The PDK used here is ASAP7 with modified .lib files: the timing, capacitance and power values were changed, while the .lef, .gds and wire RC files are unchanged. All results below are for the modified .lib, and differ from what the original PDK gives.

### src/rtl/reset_pkg.sv
// reset_pkg: shared types and helpers for the clock/reset bring-up blocks
package reset_pkg;
    typedef enum logic [2:0] {PLL_RST, WAIT_LOCK, FILTER, LOCKED, FAIL} pll_mon_state_t;

    function automatic int max_int(input int a, input int b);
        return a > b ? a : b;
    endfunction
endpackage

### src/rtl/bit_sync.sv
// bit_sync: STAGES-deep flop chain bringing an asynchronous bit into the clk domain
module bit_sync #(
    parameter int STAGES = 2
) (
    input  logic clk,
    input  logic rst,
    input  logic d,
    output logic q
);
    logic [STAGES-1:0] ff;

    always_ff @(posedge clk)
        ff <= rst ? '0 : ((ff << 1) | STAGES'(d));

    assign q = ff[STAGES-1];
endmodule

### src/rtl/pll_lock_monitor.sv
// pll_lock_monitor: PLL reset/retry control and debounced lock for the reset sequencer
module pll_lock_monitor
    import reset_pkg::*;
#(
    parameter int LOCK_FILTER    = 64,
    parameter int PLL_RST_CYCLES = 16,
    parameter int LOCK_TIMEOUT   = 4096,
    parameter int MAX_RETRY      = 7,
    localparam int RW            = max_int(1, $clog2(MAX_RETRY + 1))
) (
    input  logic          clk,
    input  logic          sync_reset,
    input  logic          pll_locked_raw,
    input  logic          ext_reset_req,
    output logic          pll_reset,
    output logic          pll_locked,
    output logic          system_reset_req,
    output logic          lock_lost,
    output logic [RW-1:0] retry_count,
    output logic          fail
);
    localparam int CW = max_int(1, $clog2(max_int(LOCK_FILTER, max_int(PLL_RST_CYCLES, LOCK_TIMEOUT))));

    pll_mon_state_t state, state_n;
    logic [CW-1:0]  cnt;
    logic           lock_s;
    logic           retry_inc;

    bit_sync #(.STAGES(2)) u_sync (
        .clk (clk),
        .rst (sync_reset),
        .d   (pll_locked_raw),
        .q   (lock_s)
    );

    // A lock seen on the timeout cycle takes priority over the retry
    always_comb begin
        state_n   = state;
        retry_inc = 1'b0;
        case (state)
            PLL_RST:   if (cnt == CW'(PLL_RST_CYCLES - 1)) state_n = WAIT_LOCK;
            WAIT_LOCK: begin
                if (lock_s) state_n = FILTER;
                else if (cnt == CW'(LOCK_TIMEOUT - 1)) begin
                    retry_inc = retry_count != RW'(MAX_RETRY);
                    state_n   = retry_inc ? PLL_RST : FAIL;
                end
            end
            FILTER:    state_n = !lock_s ? WAIT_LOCK : (cnt == CW'(LOCK_FILTER - 1)) ? LOCKED : FILTER;
            LOCKED:    state_n = lock_s ? LOCKED : PLL_RST;
            default:   state_n = FAIL;
        endcase
    end

    // Outputs are decoded from the next state so they line up with the state register
    always_ff @(posedge clk) begin
        if (sync_reset) begin
            state            <= PLL_RST;
            cnt              <= '0;
            pll_reset        <= 1'b1;
            pll_locked       <= 1'b0;
            system_reset_req <= 1'b1;
            lock_lost        <= 1'b0;
            retry_count      <= '0;
            fail             <= 1'b0;
        end else begin
            state            <= state_n;
            cnt              <= state_n != state ? '0 : cnt + 1'b1;
            pll_reset        <= state_n == PLL_RST || state_n == FAIL;
            pll_locked       <= state_n == LOCKED;
            system_reset_req <= state_n != LOCKED || ext_reset_req;
            lock_lost        <= lock_lost || (state == LOCKED && state_n == PLL_RST);
            retry_count      <= state_n == LOCKED ? '0 : retry_count + RW'(retry_inc);
            fail             <= fail || state_n == FAIL;
        end
    end
endmodule
### config.mk
export PLATFORM = asap7
export DESIGN_NAME = pll_lock_monitor
export DESIGN_NICKNAME = d
export VERILOG_FILES = /design/src/rtl/reset_pkg.sv /design/src/rtl/bit_sync.sv /design/src/rtl/pll_lock_monitor.sv
export SDC_FILE = /design/constraint.sdc
export NUM_CORES = 1
export LEC_CHECK = 0
export BUFFER_PORTS_ARGS = -buffer_cell BUFx2_ASAP7_75t_R
export CAP_MARGIN = 20
export CORE_MARGIN = 1.5
export CORE_UTILIZATION = 57
export CORNER = TC
export DETAILED_ROUTE_END_ITERATION = 8
export PLACE_DENSITY = 0.79
export SYNTH_ARGS = -nofsm -noshare
export SYNTH_HDL_FRONTEND = slang
export SYNTH_HIERARCHICAL = 1
export SYNTH_MINIMUM_KEEP_SIZE = 0
export SYNTH_SLANG_ARGS = --single-unit
export TC_NLDM_LIB_FILES = /design/modified/asap7sc7p5t_AO_RVT_TT_nldm_211120.lib /design/modified/asap7sc7p5t_INVBUF_RVT_TT_nldm_220122.lib /design/modified/asap7sc7p5t_OA_RVT_TT_nldm_211120.lib /design/modified/asap7sc7p5t_SIMPLE_RVT_TT_nldm_211120.lib /design/modified/asap7sc7p5t_SEQ_RVT_TT_nldm_220123.lib
### constraint.sdc
# times in ps, capacitances in fF
create_clock -name clk -period 320 [get_ports clk]
set_clock_uncertainty 10 [all_clocks]
set_input_delay 16 -clock clk [delete_from_list [all_inputs] [get_ports clk]]
set_output_delay 16 -clock clk [all_outputs]
set_load 0.5 [all_outputs]
### asap7_excerpts/config.mk
# From asap7/config.mk (excerpt)
# A value set with ?= is a default, which the design's own settings replace.
export DONT_USE_CELLS          = *x1p*_ASAP7* *xp*_ASAP7*
export DONT_USE_CELLS          += SDF* ICG*
export PLACE_DENSITY ?= 0.60
export MIN_ROUTING_LAYER       ?= M2
export MIN_CLK_ROUTING_LAYER   ?= M4
export MAX_ROUTING_LAYER       ?= M7
### asap7_excerpts/tech.lef
# From asap7/lef/asap7_tech_1x_201209.lef (excerpt)
LAYER M1
  TYPE ROUTING ;
  DIRECTION VERTICAL ;
  PITCH 0.036 ;
  WIDTH 0.018 ;
END M1
LAYER M2
  TYPE ROUTING ;
  DIRECTION HORIZONTAL ;
  WIDTH 0.018 ;
  PITCH 0.045 0.036 ;
END M2
LAYER M3
  TYPE ROUTING ;
  DIRECTION VERTICAL ;
  PITCH 0.036 ;
  WIDTH 0.018 ;
END M3
LAYER M4
  TYPE ROUTING ;
  DIRECTION HORIZONTAL ;
  PITCH 0.048 ;
  WIDTH 0.024 ;
END M4
LAYER M5
  TYPE ROUTING ;
  DIRECTION VERTICAL ;
  PITCH 0.048 ;
  WIDTH 0.024 ;
END M5
LAYER M6
  TYPE ROUTING ;
  DIRECTION HORIZONTAL ;
  PITCH 0.064 ;
  WIDTH 0.032 ;
END M6
LAYER M7
  TYPE ROUTING ;
  DIRECTION VERTICAL ;
  PITCH 0.064 ;
  WIDTH 0.032 ;
  TYPE ROUTING ;
  DIRECTION VERTICAL ;
END M7
# From asap7/lef/asap7sc7p5t_28_R_1x_220121a.lef (excerpt)
SITE asap7sc7p5t
  CLASS CORE ;
  SIZE 0.054 BY 0.270 ;
END asap7sc7p5t
### asap7_excerpts/setRC.tcl
# From asap7/setRC.tcl (excerpt)
# kohm/um and fF/um, for estimates until the routed wires are extracted.
set_layer_rc -layer M2 -resistance 4.62311E-02 -capacitance 1.84542E-01
set_layer_rc -layer M3 -resistance 3.63251E-02 -capacitance 1.53955E-01
set_layer_rc -layer M4 -resistance 2.03083E-02 -capacitance 1.89434E-01
set_layer_rc -layer M5 -resistance 1.93005E-02 -capacitance 1.71593E-01
set_layer_rc -layer M6 -resistance 1.18619E-02 -capacitance 1.76146E-01
set_layer_rc -layer M7 -resistance 1.25311E-02 -capacitance 1.47030E-01
set_wire_rc -signal -resistance 3.23151E-02 -capacitance 1.73323E-01
set_wire_rc -clock -resistance 5.13971E-02 -capacitance 1.44549E-01
### asap7_excerpts/modified/cells.lib
/* modified .lib: these are not the original PDK's values */
/* An excerpt, not the whole library; the values are the modified ones that the flow read. It holds,
   for a selection of cell families, the type with the most instances after synthesis of the first
   run. Some cells of the worst setup path after synthesis of the first run are included. Delay
   tables are given for some arcs of that path, cut to the rows and columns near its slews and
   loads. Where several tables fit an arc's edges, the slowest sets its delay; tables that set no
   delay on this path are left out. Further tables are examples, with their first few index points
   only. Units and nominal conditions, the same in each file, are given once. Other cells,
   attributes and tables are omitted. */
/* /design/modified/asap7sc7p5t_AO_RVT_TT_nldm_211120.lib (modified) */
library (asap7sc7p5t_AO_RVT_TT_nldm_211120) {
  delay_model : table_lookup;
  capacitive_load_unit (1,ff);
  leakage_power_unit : "1pW";
  time_unit : "1ps";
  voltage_unit : "1V";
  input_threshold_pct_fall : 50;
  input_threshold_pct_rise : 50;
  nom_voltage : 0.7;
  output_threshold_pct_fall : 50;
  output_threshold_pct_rise : 50;
  slew_lower_threshold_pct_fall : 10;
  slew_lower_threshold_pct_rise : 10;
  slew_upper_threshold_pct_fall : 90;
  slew_upper_threshold_pct_rise : 90;
  lu_table_template (delay_template_7x7_x1) {
    variable_1 : input_net_transition;
    variable_2 : total_output_net_capacitance;
  }
  cell (AO21x1_ASAP7_75t_R) {
    area : 0.08748;
    leakage_power () {
      value : 206.266;
    }
    pin (Y) {
      direction : output;
      function : "(A1 * A2) + (B)";
      max_capacitance : 46.08;
    }
    pin (A1) {
      direction : input;
      capacitance : 0.522663;
    }
    pin (A2) {
      direction : input;
      capacitance : 0.535819;
    }
    pin (B) {
      direction : input;
      capacitance : 0.536493;
    }
  }
  cell (AO221x2_ASAP7_75t_R) {
    area : 0.16038;
    pin (Y) {
      direction : output;
      function : "(A1 * A2) + (B1 * B2) + (C)";
      max_capacitance : 92.16;
      timing () {
        related_pin : "A2";
        timing_sense : positive_unate;
        timing_type : combinational;
        when : "(A1 * B1 * !B2 * !C)";
        cell_fall (delay_template_7x7_x1) {
          index_1 ("5, 10");
          index_2 ("2.88, 5.76");
          values ( \
            "41.3202, 48.1558", \
            "42.6913, 49.494" \
          );
        }
      }
    }
    pin (A1) {
      direction : input;
      capacitance : 0.443069;
    }
    pin (A2) {
      direction : input;
      capacitance : 0.410906;
    }
    pin (B1) {
      direction : input;
      capacitance : 0.486505;
    }
    pin (B2) {
      direction : input;
      capacitance : 0.455633;
    }
    pin (C) {
      direction : input;
      capacitance : 0.452406;
    }
  }
}
/* /design/modified/asap7sc7p5t_INVBUF_RVT_TT_nldm_220122.lib (modified) */
library (asap7sc7p5t_INVBUF_RVT_TT_nldm_211120) {
  lu_table_template (delay_template_7x7_x1) {
    variable_1 : input_net_transition;
    variable_2 : total_output_net_capacitance;
  }
  cell (BUFx2_ASAP7_75t_R) {
    area : 0.0729;
    leakage_power () {
      value : 163.711;
    }
    pin (Y) {
      direction : output;
      function : "A";
      max_capacitance : 92.16;
    }
    pin (A) {
      direction : input;
      capacitance : 0.443452;
    }
  }
  cell (BUFx6f_ASAP7_75t_R) {
    area : 0.1458;
    pin (Y) {
      direction : output;
      function : "A";
      max_capacitance : 184.32;
      timing () {
        related_pin : "A";
        timing_sense : positive_unate;
        timing_type : combinational;
        cell_fall (delay_template_7x7_x1) {
          index_1 ("10, 20");
          index_2 ("2.88, 5.76");
          values ( \
            "16.0941, 18.1419", \
            "19.347, 21.3658" \
          );
        }
      }
    }
    pin (A) {
      direction : input;
      capacitance : 0.998382;
    }
  }
  cell (INVx1_ASAP7_75t_R) {
    area : 0.04374;
    leakage_power () {
      value : 107.945;
    }
    pin (Y) {
      direction : output;
      function : "!A";
      max_capacitance : 46.08;
      timing () {
        related_pin : "A";
        timing_sense : negative_unate;
        timing_type : combinational;
        cell_rise (delay_template_7x7_x1) {
          index_1 ("5, 10, 20");
          index_2 ("0.72, 1.44, 2.88");
          values ( \
            "5.04222, 7.18411, 11.3701", \
            "6.35053, 8.47961, 12.6384", \
            "8.46304, 11.1461, 15.4502" \
          );
        }
      }
    }
    pin (A) {
      direction : input;
      capacitance : 0.613729;
    }
  }
}
/* /design/modified/asap7sc7p5t_OA_RVT_TT_nldm_211120.lib (modified) */
library (asap7sc7p5t_OA_RVT_TT_nldm_211120) {
  lu_table_template (delay_template_7x7_x1) {
    variable_1 : input_net_transition;
    variable_2 : total_output_net_capacitance;
  }
  cell (OA21x2_ASAP7_75t_R) {
    area : 0.10206;
    leakage_power () {
      value : 216.943;
    }
    pin (Y) {
      direction : output;
      function : "(A1 * B) + (A2 * B)";
      max_capacitance : 92.16;
      timing () {
        related_pin : "A1";
        timing_sense : positive_unate;
        timing_type : combinational;
        cell_rise (delay_template_7x7_x1) {
          index_1 ("5, 10, 20");
          index_2 ("1.44, 2.88");
          values ( \
            "19.3521, 22.7357", \
            "20.7475, 24.1287", \
            "23.7846, 27.1145" \
          );
        }
      }
    }
    pin (A1) {
      direction : input;
      capacitance : 0.64898;
    }
    pin (A2) {
      direction : input;
      capacitance : 0.684322;
    }
    pin (B) {
      direction : input;
      capacitance : 0.670005;
    }
  }
}
/* /design/modified/asap7sc7p5t_SIMPLE_RVT_TT_nldm_211120.lib (modified) */
library (asap7sc7p5t_SIMPLE_RVT_TT_nldm_211120) {
  lu_table_template (delay_template_7x7_x1) {
    variable_1 : input_net_transition;
    variable_2 : total_output_net_capacitance;
  }
  power_lut_template (power_template_7x7_x1) {
    variable_1 : input_transition_time;
    variable_2 : total_output_net_capacitance;
  }
  cell (AND4x2_ASAP7_75t_R) {
    area : 0.11664;
    leakage_power () {
      value : 173.911;
    }
    pin (Y) {
      direction : output;
      function : "(A * B * C * D)";
      max_capacitance : 92.16;
      timing () {
        related_pin : "C";
        timing_sense : positive_unate;
        timing_type : combinational;
        cell_rise (delay_template_7x7_x1) {
          index_1 ("10, 20");
          index_2 ("1.44, 2.88, 5.76");
          values ( \
            "39.7395, 44.8928, 53.2608", \
            "41.7341, 46.8989, 55.2864" \
          );
        }
      }
      internal_power () {
        related_pin : "D";
        rise_power (power_template_7x7_x1) {
          index_1 ("5, 10, 20");
          index_2 ("1.44, 2.88, 5.76");
          values ( \
            "0.25289, 0.259317, 0.26851", \
            "0.249644, 0.25426, 0.264537", \
            "0.24266, 0.247796, 0.257964" \
          );
        }
      }
    }
    pin (A) {
      direction : input;
      capacitance : 0.706981;
    }
    pin (B) {
      direction : input;
      capacitance : 0.655874;
    }
    pin (C) {
      direction : input;
      capacitance : 0.652933;
    }
    pin (D) {
      direction : input;
      capacitance : 0.673321;
    }
  }
  cell (NAND2x1_ASAP7_75t_R) {
    area : 0.08748;
    leakage_power () {
      value : 170.61;
    }
    pin (Y) {
      direction : output;
      function : "(!A) + (!B)";
      max_capacitance : 46.08;
      timing () {
        related_pin : "A";
        timing_sense : negative_unate;
        timing_type : combinational;
        cell_rise (delay_template_7x7_x1) {
          index_1 ("5, 10, 20");
          index_2 ("0.72, 1.44");
          values ( \
            "7.47151, 9.60574", \
            "8.7066, 10.9109", \
            "11.3405, 13.5032" \
          );
        }
      }
      internal_power () {
        related_pin : "B";
        rise_power (power_template_7x7_x1) {
          index_1 ("5, 10");
          index_2 ("0.72, 1.44, 2.88");
          values ( \
            "0.285026, 0.296364, 0.305547", \
            "0.273812, 0.282696, 0.292971" \
          );
        }
      }
    }
    pin (A) {
      direction : input;
      capacitance : 1.0694;
    }
    pin (B) {
      direction : input;
      capacitance : 1.06956;
    }
  }
  cell (NOR2x1_ASAP7_75t_R) {
    area : 0.08748;
    leakage_power () {
      value : 164.946;
    }
    pin (Y) {
      direction : output;
      function : "(!A * !B)";
      max_capacitance : 46.08;
      timing () {
        related_pin : "A";
        timing_sense : negative_unate;
        timing_type : combinational;
        cell_rise (delay_template_7x7_x1) {
          index_1 ("5, 10, 20");
          index_2 ("0.72, 1.44");
          values ( \
            "10.0658, 13.1087", \
            "11.6966, 14.7635", \
            "14.2857, 17.6984" \
          );
        }
      }
    }
    pin (A) {
      direction : input;
      capacitance : 1.02139;
    }
    pin (B) {
      direction : input;
      capacitance : 1.03752;
    }
  }
  cell (OR4x1_ASAP7_75t_R) {
    area : 0.10206;
    leakage_power () {
      value : 210.52;
    }
    pin (Y) {
      direction : output;
      function : "(A) + (B) + (C) + (D)";
      max_capacitance : 46.08;
      timing () {
        related_pin : "C";
        timing_sense : positive_unate;
        timing_type : combinational;
        cell_fall (delay_template_7x7_x1) {
          index_1 ("20, 40");
          index_2 ("0.72, 1.44, 2.88, 5.76");
          values ( \
            "28.8923, 31.9159, 36.7917, 44.9651", \
            "31.7475, 34.7614, 39.6292, 47.7863" \
          );
        }
      }
    }
    pin (A) {
      direction : input;
      capacitance : 0.643869;
    }
    pin (B) {
      direction : input;
      capacitance : 0.596003;
    }
    pin (C) {
      direction : input;
      capacitance : 0.591599;
    }
    pin (D) {
      direction : input;
      capacitance : 0.612611;
    }
  }
  cell (XNOR2x1_ASAP7_75t_R) {
    area : 0.17496;
    leakage_power () {
      value : 383.374;
    }
    pin (Y) {
      direction : output;
      function : "(A * B) + (!A * !B)";
      max_capacitance : 46.08;
      timing () {
        related_pin : "B";
        timing_sense : negative_unate;
        timing_type : combinational;
        when : "!A";
        cell_rise (delay_template_7x7_x1) {
          index_1 ("20, 40");
          index_2 ("1.44, 2.88, 5.76");
          values ( \
            "14.7049, 19.6021, 29.2947", \
            "18.2817, 23.9317, 33.8467" \
          );
        }
      }
    }
    pin (A) {
      direction : input;
      capacitance : 1.7323;
    }
    pin (B) {
      direction : input;
      capacitance : 1.72864;
    }
  }
}
/* /design/modified/asap7sc7p5t_SEQ_RVT_TT_nldm_220123.lib (modified) */
library (asap7sc7p5t_SEQ_RVT_TT_nldm_220123) {
  lu_table_template (delay_template_7x7) {
    variable_1 : input_net_transition;
    variable_2 : total_output_net_capacitance;
  }
  power_lut_template (passive_power_template_7x1) {
    variable_1 : input_transition_time;
  }
  cell (DFFHQNx1_ASAP7_75t_R) {
    area : 0.2916;
    leakage_power () {
      value : 413.527;
    }
    pin (QN) {
      direction : output;
      function : "IQN";
      max_capacitance : 46.08;
      timing () {
        related_pin : "CLK";
        timing_sense : non_unate;
        timing_type : rising_edge;
        cell_fall (delay_template_7x7) {
          index_1 ("5, 10");
          index_2 ("0.72, 1.44");
          values ( \
            "26.7839, 29.8712", \
            "27.8098, 30.8962" \
          );
        }
      }
    }
    pin (CLK) {
      direction : input;
      capacitance : 0.574431;
      internal_power () {
        when : "(!D * !QN)";
        fall_power (passive_power_template_7x1) {
          index_1 ("5, 10, 20");
          values ( \
            "0.522192, 0.519069, 0.5137" \
          );
        }
      }
    }
    pin (D) {
      direction : input;
      capacitance : 0.676175;
    }
    ff (IQN,IQNN) {
      clocked_on : "CLK";
      next_state : "!D";
    }
  }
}
# results with the modified .lib
== Word level (Yosys, flattened, before mapping) ==
Index checks and enable logic that the tools add are counted.

* Register bits after elaboration: 25
* Bits of input ports: 4
* Word-level logic and storage cells: 43

* Add/sub/neg operators: 2
* Equal/unequal tests: 11
* Multiplexer cells: 11
* Bitwise gates (word level): 1
* Reduce and logical (&&, ||, !) cells: 9

{| class="wikitable"
|+ Operators with widths
! operator !! count
|-
| $add 12x1->12 const B || 1
|-
| $eq 12x12->1 const B || 1
|-
| $eq 12x4->1 const B || 1
|-
| $eq 12x6->1 const B || 1
|-
| $mux 3 || 4
|-
| $pmux 3 s4 || 1
|-
| $eq 3x2->1 const B || 3
|-
| $logic_not 3->1 || 2
|-
| $logic_or 1x1->1 || 4
|-
| $mux 1 || 4
|-
| $mux 2 || 2
|-
| $reduce_or 2->1 || 2
|-
| $add 3x1->3 || 1
|-
| $eq 3x1->1 const B || 1
|-
| $eq 3x3->1 const B || 1
|-
| $ne 3x2->1 const B || 1
|-
| $ne 3x3->1 || 1
|-
| $ne 3x3->1 const B || 1
|-
| $or 2x1->2 || 1
|-
| $logic_and 1x1->1 || 1
|}

== Longest topological paths before layout ==
Gate-level depths: netlist of the first run.

* Depth after elaboration: 8
* Mapped depth: 8
* Mapped depth without buffers: 6

== Hierarchy ==
The synthesis of the first run kept the hierarchy.

{| class="wikitable"
|+ By module, submodules not included
! module !! times used !! cells an instance !! area an instance (um2)
|-
| pll_lock_monitor || 1 || 117 || 15.236
|-
| bit_sync || 1 || 6 || 0.919
|}

== Least setup slack after synthesis of the first run ==
No wires, ideal clock.

* Kind: reg2reg
* Start: reg cnt[0]
* End: reg cnt[4]
* Library setup time: 12.3 ps
* Data arrival time: 273.5 ps
* Data required time: 297.7 ps
* Slack: 24.3 ps
* Cell stages (with the launch flop): 9
* Path buffers: 2
* Clock period less this slack: 295.7 ps
* Cells stage by stage: DFFHQNx1 -> BUFx6f -> OR5x1 -> OR4x1 -> OR2x2 -> AO221x2 -> XNOR2x1 -> BUFx6f -> AND4x2

* Longest elaborated chain between the ends: 6
* Elaborated cells on any way between the ends: 12
* Those cells by class: add/sub (1); eq/ne (4); mux (6); reduce/logical (1)

{| class="wikitable"
|+ RTL lines
! what !! RTL line !! RTL
|-
| from (decl) || pll_lock_monitor.sv:25 || <nowiki>logic [CW-1:0] cnt;</nowiki>
|-
| from (signal assigned) || pll_lock_monitor.sv:68 || <nowiki>cnt <= state_n != state ? '0 : cnt + 1'b1;</nowiki>
|-
| $eq 12x6->1 or $eq 12x12->1 (tied branches) || pll_lock_monitor.sv:49, pll_lock_monitor.sv:44 ||
|-
| $mux 1 or $mux 3 (tied branches) || pll_lock_monitor.sv:49, pll_lock_monitor.sv:44 ||
|-
| $mux 2 or $mux 3 (tied branches) || pll_lock_monitor.sv:49, pll_lock_monitor.sv:43 ||
|-
| $pmux 3 s4 || pll_lock_monitor.sv:40 || <nowiki>case (state)</nowiki>
|-
| $ne 3x3->1 || pll_lock_monitor.sv:68 ||
|-
| $reduce_or 2->1 (no line) || n/a ||
|}

Several ways; a longest one is shown, not always the timed one.
A chain may end at the register's enable or synchronous reset.

== Final worst setup path of the first run ==
* Start: reg cnt[1]
* End: reg cnt[11]

The elaborated chain is that of the path after synthesis.

== The excerpt's cells in the synthesized netlist of the first run ==
{| class="wikitable"
|+ Instances and area
! library cell !! count !! area of all instances (um2)
|-
| DFFHQNx1 || 25 || 7.290
|-
| INVx1 || 18 || 0.787
|-
| NAND2x1 || 10 || 0.875
|-
| AND4x2 || 8 || 0.933
|-
| OR4x1 || 6 || 0.612
|-
| NOR2x1 || 6 || 0.525
|-
| AO21x1 || 5 || 0.437
|-
| BUFx2 || 4 || 0.292
|-
| BUFx6f || 2 || 0.292
|-
| OA21x2 || 2 || 0.204
|-
| XNOR2x1 || 1 || 0.175
|-
| AO221x2 || 1 || 0.160
|-
| other types (16) || 35 || 3.572
|-
| total || 123 || 16.155
|}

== Slew, load and delay along the worst setup path after synthesis of the first run ==
No wires, ideal clock.

* Kind: reg2reg
* Launch clock arrival: 0.0 ps

{| class="wikitable"
|+ Arc by arc
! library cell !! pins !! edge in and out !! slew at the input (ps) !! load capacitance (fF) !! cell delay (ps) !! arrival at the output (ps)
|-
| DFFHQNx1 || CLK -> QN || rise -> fall || 0.0 || 1.00 || 27.0 || 27.0
|-
| BUFx6f || A -> Y || fall -> fall || 12.5 || 4.73 || 18.2 || 45.2
|-
| OR5x1 || D -> Y || fall -> fall || 9.2 || 4.50 || 47.4 || 92.6
|-
| OR4x1 || C -> Y || fall -> fall || 31.0 || 2.87 || 38.3 || 130.9
|-
| OR2x2 || B -> Y || fall -> fall || 21.3 || 1.05 || 19.8 || 150.7
|-
| AO221x2 || A2 -> Y || fall -> fall || 7.4 || 4.04 || 44.7 || 195.5
|-
| XNOR2x1 || B -> Y || fall -> rise || 24.3 || 2.30 || 18.5 || 214.0
|-
| BUFx6f || A -> Y || rise -> rise || 25.1 || 6.61 || 21.9 || 235.9
|-
| AND4x2 || C -> Y || rise -> rise || 13.0 || 0.68 || 37.6 || 273.5
|}

* Data arrival time: 273.5 ps
* Data required time: 297.7 ps
* Slack: 24.3 ps

# results with the modified .lib
==> results.cfg, run 1 <==
[timing]
post-route-period-util = 0.954
setup_tns_ps = 0
period_needed_ps = 305
hold_viol_final = 0
finalMaxSlewViolations = 0
tightestPinTransition_ps = 110
finalSetupViolations = 0
rsz0062_at_grt = no
clock.fmax_mhz = 3280
finalWorstSetupSlack_ps = 14.8
slew_headroom = 0.656

[clock_network]
h-tree-depth = 1
cts_tree = done
clk_latency_ps = 49
cts_setup_buffers = 0
root_buffer = BUFx2
numCtsBuffers = 3
clkTransAtPathRegs_ps = 49
cts_max_path_buffers = 2
numClockSinks = 25

[floorplan]
core_area_um2 = 27.1
dieArea_um2 = 69.3
io_pins = 12
die_y_um = 8.32
start_util = 0.595
std_cell_rows = 19
die_x_um = 8.32

[placed_design]
gp_congestion = 0.481
preCtsSetupSlack_ps = 20.2
portBuffers = 11
dp_hpwl_um = 183

[yosys]
yosysUniqueCellTypes = 28
synth_area_um2 = 16.2
synth.most_common_cell = DFFHQNx1
ys_seq_area_frac = 0.451
synth_seq_cells = 25
synth_top_area_share = 0.451
syn-num-nets = 127
avgSynthCellArea_um2 = 0.131
synthFlopType = DFFHQNx1
synth_common_cells = DFFHQNx1 (25), INVx1 (18), NAND2x1 (10)
yosysTopAreaCell = DFFHQNx1
syn_inst = 123
async_reset_ff_frac = 0
synthTopCellsByArea = DFFHQNx1 (45%), AND4x2 (5.8%), NAND2x1 (5.4%), INVx1 (4.9%), AND4x1 (3.8%)
yosysWarnings = 33

[cells_and_area]
utilization = 0.686
fillers = 143
multi_input_area_um2 = 7.44
regArea_um2 = 7.29
num-nets-final = 148
num_antenna_cells = 0
drive_gt1_frac = 0.357
areaGrowthSynthToFinish_pct = 15.3

[worst_setup_path]
worst_path_dominant_cell_family = simple AND/OR/NAND/NOR gates
crit_arrival_ps = 335
regToRegSetupSlack_ps = 15
cp_slowest_cell = AND4x2
critPathMaxStageDelay_ps = 50
cp.buffers_inverters = 0
cp-start-kind = flip-flop
end_kind = flip-flop
crit_type = flip-flop to flip-flop
cp_max_fo = 12
cp_data_required_time_ps = 349
worstPathCellList = OR5x1 > OR4x1 > OR2x2 > AO221x2 > XNOR2x1 > AND4x2

[grt]
grt_pass1_wl_um = 424
grt_max_degree = 16
grtUsageTotal = 0.0471
grt.overflow.total = 0
grt_pass1_vias = 1030

[routing]
wl_um = 253
wl_per_cell_um = 1.40
m3WireLength_um = 130
top_layer_used = M5
remaining_drc_errors = 0
drtAntennaViolNets = 0
drt_iter0_markers = 24
vias = 1071
m4_length_um = 17
viasPerCell = 5.92
dr.pass1.iters = 2
wl_m2_um = 97

[status]
status = finished, final reports clean

[flow_run]
max-cap-violations = 0

[worst_hold_path]
hold_path.class = input port to flip-flop

[power]
powerDensity_nw_per_um2 = 7830
ir_worst_vdd_mv = 3.78
p_leak_nw = 28.4
==> per-stage QoR <==
step	std cells	hold slack [ps]	area [um2]	power, mW
2_1_floorplan	123	6.20	16.2	0.0980
3_3_place_gp	168	22.8	17.7	0.0986
3_5_place_dp	168	23.3	17.7	0.0988
4_1_cts	181	14.2	18.6	0.146
5_1_grt	181	15.1	18.6	0.150
6_report	181	14.9	18.6	0.146
==> flip-flops by register name, indices dropped and copies added, names as in the netlist <==
signal and count:
cnt 12, fail 1, lock_lost 1, pll_locked 1, pll_reset 1, retry_count 3
state 3, system_reset_req 1, u_sync/ff 2
==> cell type report <==
type	count	share of cell area
Clock inverter	1	0.00548
Inverter	19	0.0454
Tap cell	38	0.0595
Clock buffer	3	0.0117
Timing Repair Buffer	22	0.0876
Sequential cell	25	0.391
Multi-Input combinational cell	73	0.399
==> path summary, 6_finish.rpt <==
kind / start / to / depth (start not counted)
max: cnt[1] / cnt[11] / 6
min: sync_reset / pll_reset / 4
max reg2reg: cnt[1] / cnt[11] / 6
min reg2reg: u_sync/ff[0] / u_sync/ff[1] / 1
==> placed cells by master (no fill, tap or decap), drive strengths merged, types with 2 or more instances in the layout <==
cell / synthesis / layout
OR3: 6 / 6
OR4: 6 / 6
OR2: 4 / 4
AND3: 6 / 6
XNOR2: 2 / 2
BUF: 6 / 25
OA21: 2 / 2
NOR2: 6 / 6
AND2: 4 / 4
NAND2: 10 / 10
INV: 19 / 20
DFFHQN: 25 / 25
AND4: 14 / 14
AO21: 6 / 6
==> power breakdown <==
group / total (mW) / internal [mW] / switching [mW]
logic: 0.0109 / 0.00658 / 0.00428
clock network: 0.0490 / 0.0149 / 0.0341
registers: 0.0860 / 0.0846 / 0.00139
==> cells by family after synthesis <==
group,after synthesis,synth area share
compound gates,13,0.0884
xor+xnor,3,0.0307
buf+inv,25,0.0884
flops,25,0.451
simple gates,57,0.341
==> worst reg2reg max path, stage delays in order (launching register included) <==
cell and delay (ps):
DFFHQNx1 46, OR5x1 40, OR4x1 37, OR2x2 21, AO221x2 46, XNOR2x1 45, AND4x2 51
==> routing by layer <==
layer,vias up,GRT usage
M1,454,-
M4,11,0.0168
M6,0,0
M3,40,0.101
M5,0,0.0165
M2,566,0.0935
M7,-,0
==> what timing repair did <==
item                      CTS  global route
hold buffers                9             0
gates resized for setup     0             0
hold endpoints to repair    7             0
(Power assumes the default switching activity.)
==> inputs of run 2 (changes only) <==
Settings changed: ABC_AREA set to 1, CORE_UTILIZATION 57 to 40, PLACE_DENSITY 0.79 to unset.
# results with the modified .lib
==> results.cfg, run 2 <==
[worst_setup_path]
worstPathCellList = NOR2x1 > NAND2x1 > NOR2x2 > AOI21x1 > INVx2 > NAND3x2 > NAND2x1 > NAND2x2 > NAND3x1 > INVx2
critPathMaxStageDelay_ps = 46
worst_path_dominant_cell_family = simple AND/OR/NAND/NOR gates
cp-start-kind = flip-flop
crit_type = flip-flop to flip-flop
cp.buffers_inverters = 2
cp_data_required_time_ps = 350
end_kind = flip-flop
cp_max_fo = 12
crit_arrival_ps = 280
cp_slowest_cell = DFFHQNx1

[clock_network]
h-tree-depth = 1
cts_max_path_buffers = 2
cts_resized = 0
numCtsBuffers = 3
cts_setup_buffers = 0
cts_tree = done
root_buffer = BUFx2
numClockSinks = 25
clk_latency_ps = 51
clkTransAtPathRegs_ps = 52

[grt]
grtUsageTotal = 0.0361
grt_pass1_wl_um = 482
grt.overflow.total = 0
grt_max_degree = 17
grt_pass1_vias = 1151

[timing]
rsz0062_at_grt = no
finalSetupViolations = 0
slew_headroom = 0.658
clock.fmax_mhz = 4000
period_needed_ps = 250
post-route-period-util = 0.781
tightestPinTransition_ps = 109
setup_tns_ps = 0
finalMaxSlewViolations = 0
hold_viol_final = 0

[yosys]
syn_inst = 163
ys_seq_area_frac = 0.349
yosysWarnings = 33
synth_common_cells = INVx1 (29), DFFHQNx1 (25), NAND2x1 (16)
synth.most_common_cell = INVx1
synthTopCellsByArea = DFFHQNx1 (35%), NAND3x1 (12%), NAND2x1 (6.7%), XOR2x2 (6.1%), INVx1 (6.1%)
synth_top_area_share = 0.349
yosysTopAreaCell = DFFHQNx1
synth_seq_cells = 25
avgSynthCellArea_um2 = 0.128
yosysUniqueCellTypes = 25
synth_area_um2 = 20.9
syn-num-nets = 167
synthFlopType = DFFHQNx1
async_reset_ff_frac = 0

[power]
p_leak_nw = 37.5
ir_worst_vdd_mv = 1.72
powerDensity_nw_per_um2 = 6340
seqPwrFrac = 0.575
switchingPower_uw = 43.0
p_int_uw = 107
combPwrFrac = 0.087
power_frac_clock = 0.338
fin_total_pwr_uw = 150
power_switching_share = 0.286

[worst_hold_path]
hold_path.class = input port to flip-flop

[cells_and_area]
largest-register = cnt
largest_reg_flops = 12
num-nets-final = 187
num_antenna_cells = 0
layout_commonest_cell = INVx1
final_cell_mix = INVx1 (29), DFFHQNx1 (25), BUFx2 (24)
areaGrowthSynthToFinish_pct = 13.6
drive_gt1_frac = 0.363
reg.largest.list = cnt (12), retry_count (3), state (3)

[routing]
m3WireLength_um = 136
drtAntennaViolNets = 0
wl_m2_um = 113
drt_iter0_markers = 10
viasPerCell = 5.04
vias = 1179
wl_um = 273
wl_per_cell_um = 1.17
remaining_drc_errors = 0
m4_length_um = 16
dr.pass1.iters = 3

[flow_run]
max-cap-violations = 0

[floorplan]
dieArea_um2 = 105
io_pins = 12
die_y_um = 10.2
start_util = 0.414
core_area_um2 = 50.4
std_cell_rows = 26
die_x_um = 10.2

[placed_design]
portBuffers = 11
dp_hpwl_um = 217
gp_congestion = 0.503

[status]
status = finished, final reports clean
-- run 2: path summary, 6_finish.rpt --
path	start	end	slack [ps]	cells after the start
setup / recovery	cnt[4]	cnt[10]	70	10
hold / removal	ext_reset_req	system_reset_req	4	4
setup reg to reg	cnt[4]	cnt[10]	70	10
hold reg to reg	u_sync/ff[0]	u_sync/ff[1]	23	1
-- run 2: power groups by stage --
stage,registers [mW],clock network [mW],logic (mW)
after floorplan,0.0902,0,0.00982
after global placement,0.0903,0,0.0109
after detailed placement,0.0903,0,0.0110
after CTS,0.0864,0.0522,0.0132
after global routing,0.0866,0.0542,0.0136
final,0.0864,0.0508,0.0131
-- run 2: logic make-up (layout without fill, tap and decap cells) --
family | Yosys count | in the layout | synth area share
xor gates and xnor gates | 10 | 10 | 0.0768
and+or+nand+nor | 66 | 66 | 0.366
buffers and inverters | 48 | 67 | 0.133
DFF | 25 | 25 | 0.349
AOI/OAI and AO/OA | 14 | 14 | 0.0754
-- run 2: layer usage --
metal,global-route usage,share of wire
M7,0,0
M6,0,0
M5,0.00949,0.018
M4,0.0191,0.059
M3,0.0733,0.50
M2,0.0732,0.41
-- run 2: area by class of cell --
class	instances	area [um2]
fill	255	26.7
multi-input combinational	90	10.8
sequential	25	7.29
inverter	42	2.03
timing repair buffer	21	1.53
tap	52	1.52
clock inverter	1	0.321
clock buffer	3	0.219
-- run 2: tightest hold or removal path, cell delays in order --
cell	delay (ps)
BUFx2	12
BUFx2	14
BUFx2	14
OR3x1	10
-- run 2: per-stage QoR --
stage | util | std cells | area [um2] | hold slack, ps | setup slack (ps)
2_1_floorplan | - | 163 | 20.9 | 5.10 | 97.1
3_3_place_gp | 0.445 | 220 | 22.5 | 23.3 | 80.2
3_5_place_dp | 0.445 | 220 | 22.5 | 23.5 | 77.2
4_1_cts | 0.471 | 234 | 23.7 | 1.68 | 69.5
5_1_grt | 0.471 | 234 | 23.7 | 2.50 | 60.7
6_report | 0.471 | 234 | 23.7 | 4.21 | 70.0
-- run 2: timing repair --
action | CTS | global route
endpoints found under the hold margin | 7 | 0
hold buffers | 10 | 0
endpoints found under the setup margin | 0 | 0
==> inputs of run 3 (changes only) <==
Settings changed: ABC_AREA 1 to 0.
Clock period 320 ps to 230 ps, I/O delays scaled along.
# results with the modified .lib
==> results.cfg, run 3 (synthesis gave the netlist of run 1 again) <==
[cells_and_area]
final_cell_mix = BUFx3 (36), DFFHQNx1 (25), BUFx2 (23)
fillers = 206
num-nets-final = 185
utilization = 0.568
layout_commonest_cell = BUFx3
largest-register = cnt
num_antenna_cells = 0
areaGrowthSynthToFinish_pct = 37.9
largest_reg_flops = 12
final_cells = 226
reg.largest.list = cnt (12), retry_count (3), state (3)
drive_gt1_frac = 0.489

[clock_network]
clkTransAtPathRegs_ps = 49
cts_max_path_buffers = 2
cts_tree = done
root_buffer = BUFx2
numClockSinks = 25
h-tree-depth = 1
numCtsBuffers = 3
clk_latency_ps = 50

[status]
violations = negative setup slack
status = finished, violations left

[timing]
finalSetupViolations = 16
post-route-period-util = 1.12
tightestPinTransition_ps = 49.0
finalWorstSetupSlack_ps = -27.4
rsz0062_at_grt = yes
period_needed_ps = 257
clock.fmax_mhz = 3890
slew_headroom = 0.847
finalMaxSlewViolations = 0
hold_viol_final = 0

[routing]
dr.pass1.iters = 3
drtAntennaViolNets = 0
remaining_drc_errors = 0
viasPerCell = 5.52
wl_um = 294
vias = 1248
drt_iter0_markers = 13
wl_per_cell_um = 1.30

[placed_design]
gp_congestion = 0.475
dp_hpwl_um = 213
dp.cells = 204
preCtsSetupSlack_ps = -43.9
portBuffers = 11

[worst_setup_path]
cp-start-kind = flip-flop
timing.critical_path.from = cnt[1]
end_kind = flip-flop
cp_data_required_time_ps = 261
cp_max_fo = 5
crit_arrival_ps = 288
r2r-start = cnt[1]
crit_type = flip-flop to flip-flop

[power]
powerDensity_nw_per_um2 = 9260
ir_worst_vdd_mv = 3.93
fin_total_pwr_uw = 206
p_leak_nw = 38.0

[grt]
grt_max_degree = 16
grtUsageTotal = 0.0437
grt.overflow.total = 0
grt_pass1_wl_um = 499
grt_pass1_vias = 1207

[floorplan]
dieArea_um2 = 87.5
std_cell_rows = 23
io_pins = 12
start_util = 0.412
die_x_um = 9.36
die_y_um = 9.36
core_area_um2 = 39.2

[flow_run]
max-cap-violations = 0

[worst_hold_path]
hold_path.class = input port to flip-flop
worstHoldStart = sync_reset
## run 3: changes by cell type in the layout (fill, tap and decap cells not counted), moves of 7 or more
cell,change
NAND3x1,-15
BUFx3,+36
INVx1,-11
XOR2x2,-7
AND4x2,+8
INVx2,-12
## run 3: area by class of cell
type                            instances  area, um2  area share
Clock buffer                            3      0.219     0.00982
Tap cell                               46       1.34      0.0602
Timing Repair Buffer                   59       5.04       0.226
Inverter                               19      0.846      0.0380
Sequential cell                        25       7.29       0.327
Clock inverter                          1      0.102     0.00458
Multi-Input combinational cell         73       7.44       0.334
## run 3: metrics by stage
step / cell area, um2 / hold WS (ps) / setup TNS, ps
after floorplan: 16.2 / 1.70 / -807
after detailed placement: 20.3 / 23.7 / -525
final: 22.3 / 11.0 / -359
after global placement: 20.3 / 23.3 / -485
after CTS: 22.1 / 10.2 / -367
after global routing: 22.3 / 12.0 / -478
## run 3: routing by layer
layer,track usage,up-vias,wire length (um)
M4,0.0135,11,17
M6,0,0,0
M7,0,-,0
M3,0.0881,46,145
M5,0.0193,0,11
M2,0.0915,663,119
M1,-,528,-
## run 3: path summary, 6_finish.rpt
kind         cells past startpoint           end  slack, ps
max reg2reg                      7       cnt[11]        -27
min reg2reg                      1  u_sync/ff[1]         23
max                              7       cnt[11]        -27
min                              5      state[2]         11
## run 3: power breakdown
| group | total, mW | leakage, nW | internal [mW] | switching (mW) |
|---|---|---|---|---|
| logic | 0.0192 | 27.6 | 0.0117 | 0.00744 |
| registers | 0.119 | 9.87 | 0.118 | 0.000861 |
| clock network | 0.0685 | 0.515 | 0.0208 | 0.0478 |
| total | 0.206 | 38.0 | 0.150 | 0.0561 |
## run 3: repair_timing
action / 4_1_cts / 5_1_grt
endpoints found under the hold margin: 12 / 0
endpoints found under the setup margin: 16 / 18
hold buffers: 9 / 0
resized for setup: 1 / 0
pin swaps: 16 / 11
setup buffers: 7 / 3
## run 3: critical path, cell delays in order (launching register included)
cell	delay [ps]
DFFHQNx1	36
OR5x1	40
OR4x1	31
OR2x2	18
AO221x2	40
XNOR2x1	17
BUFx6f	20
AND4x2	37
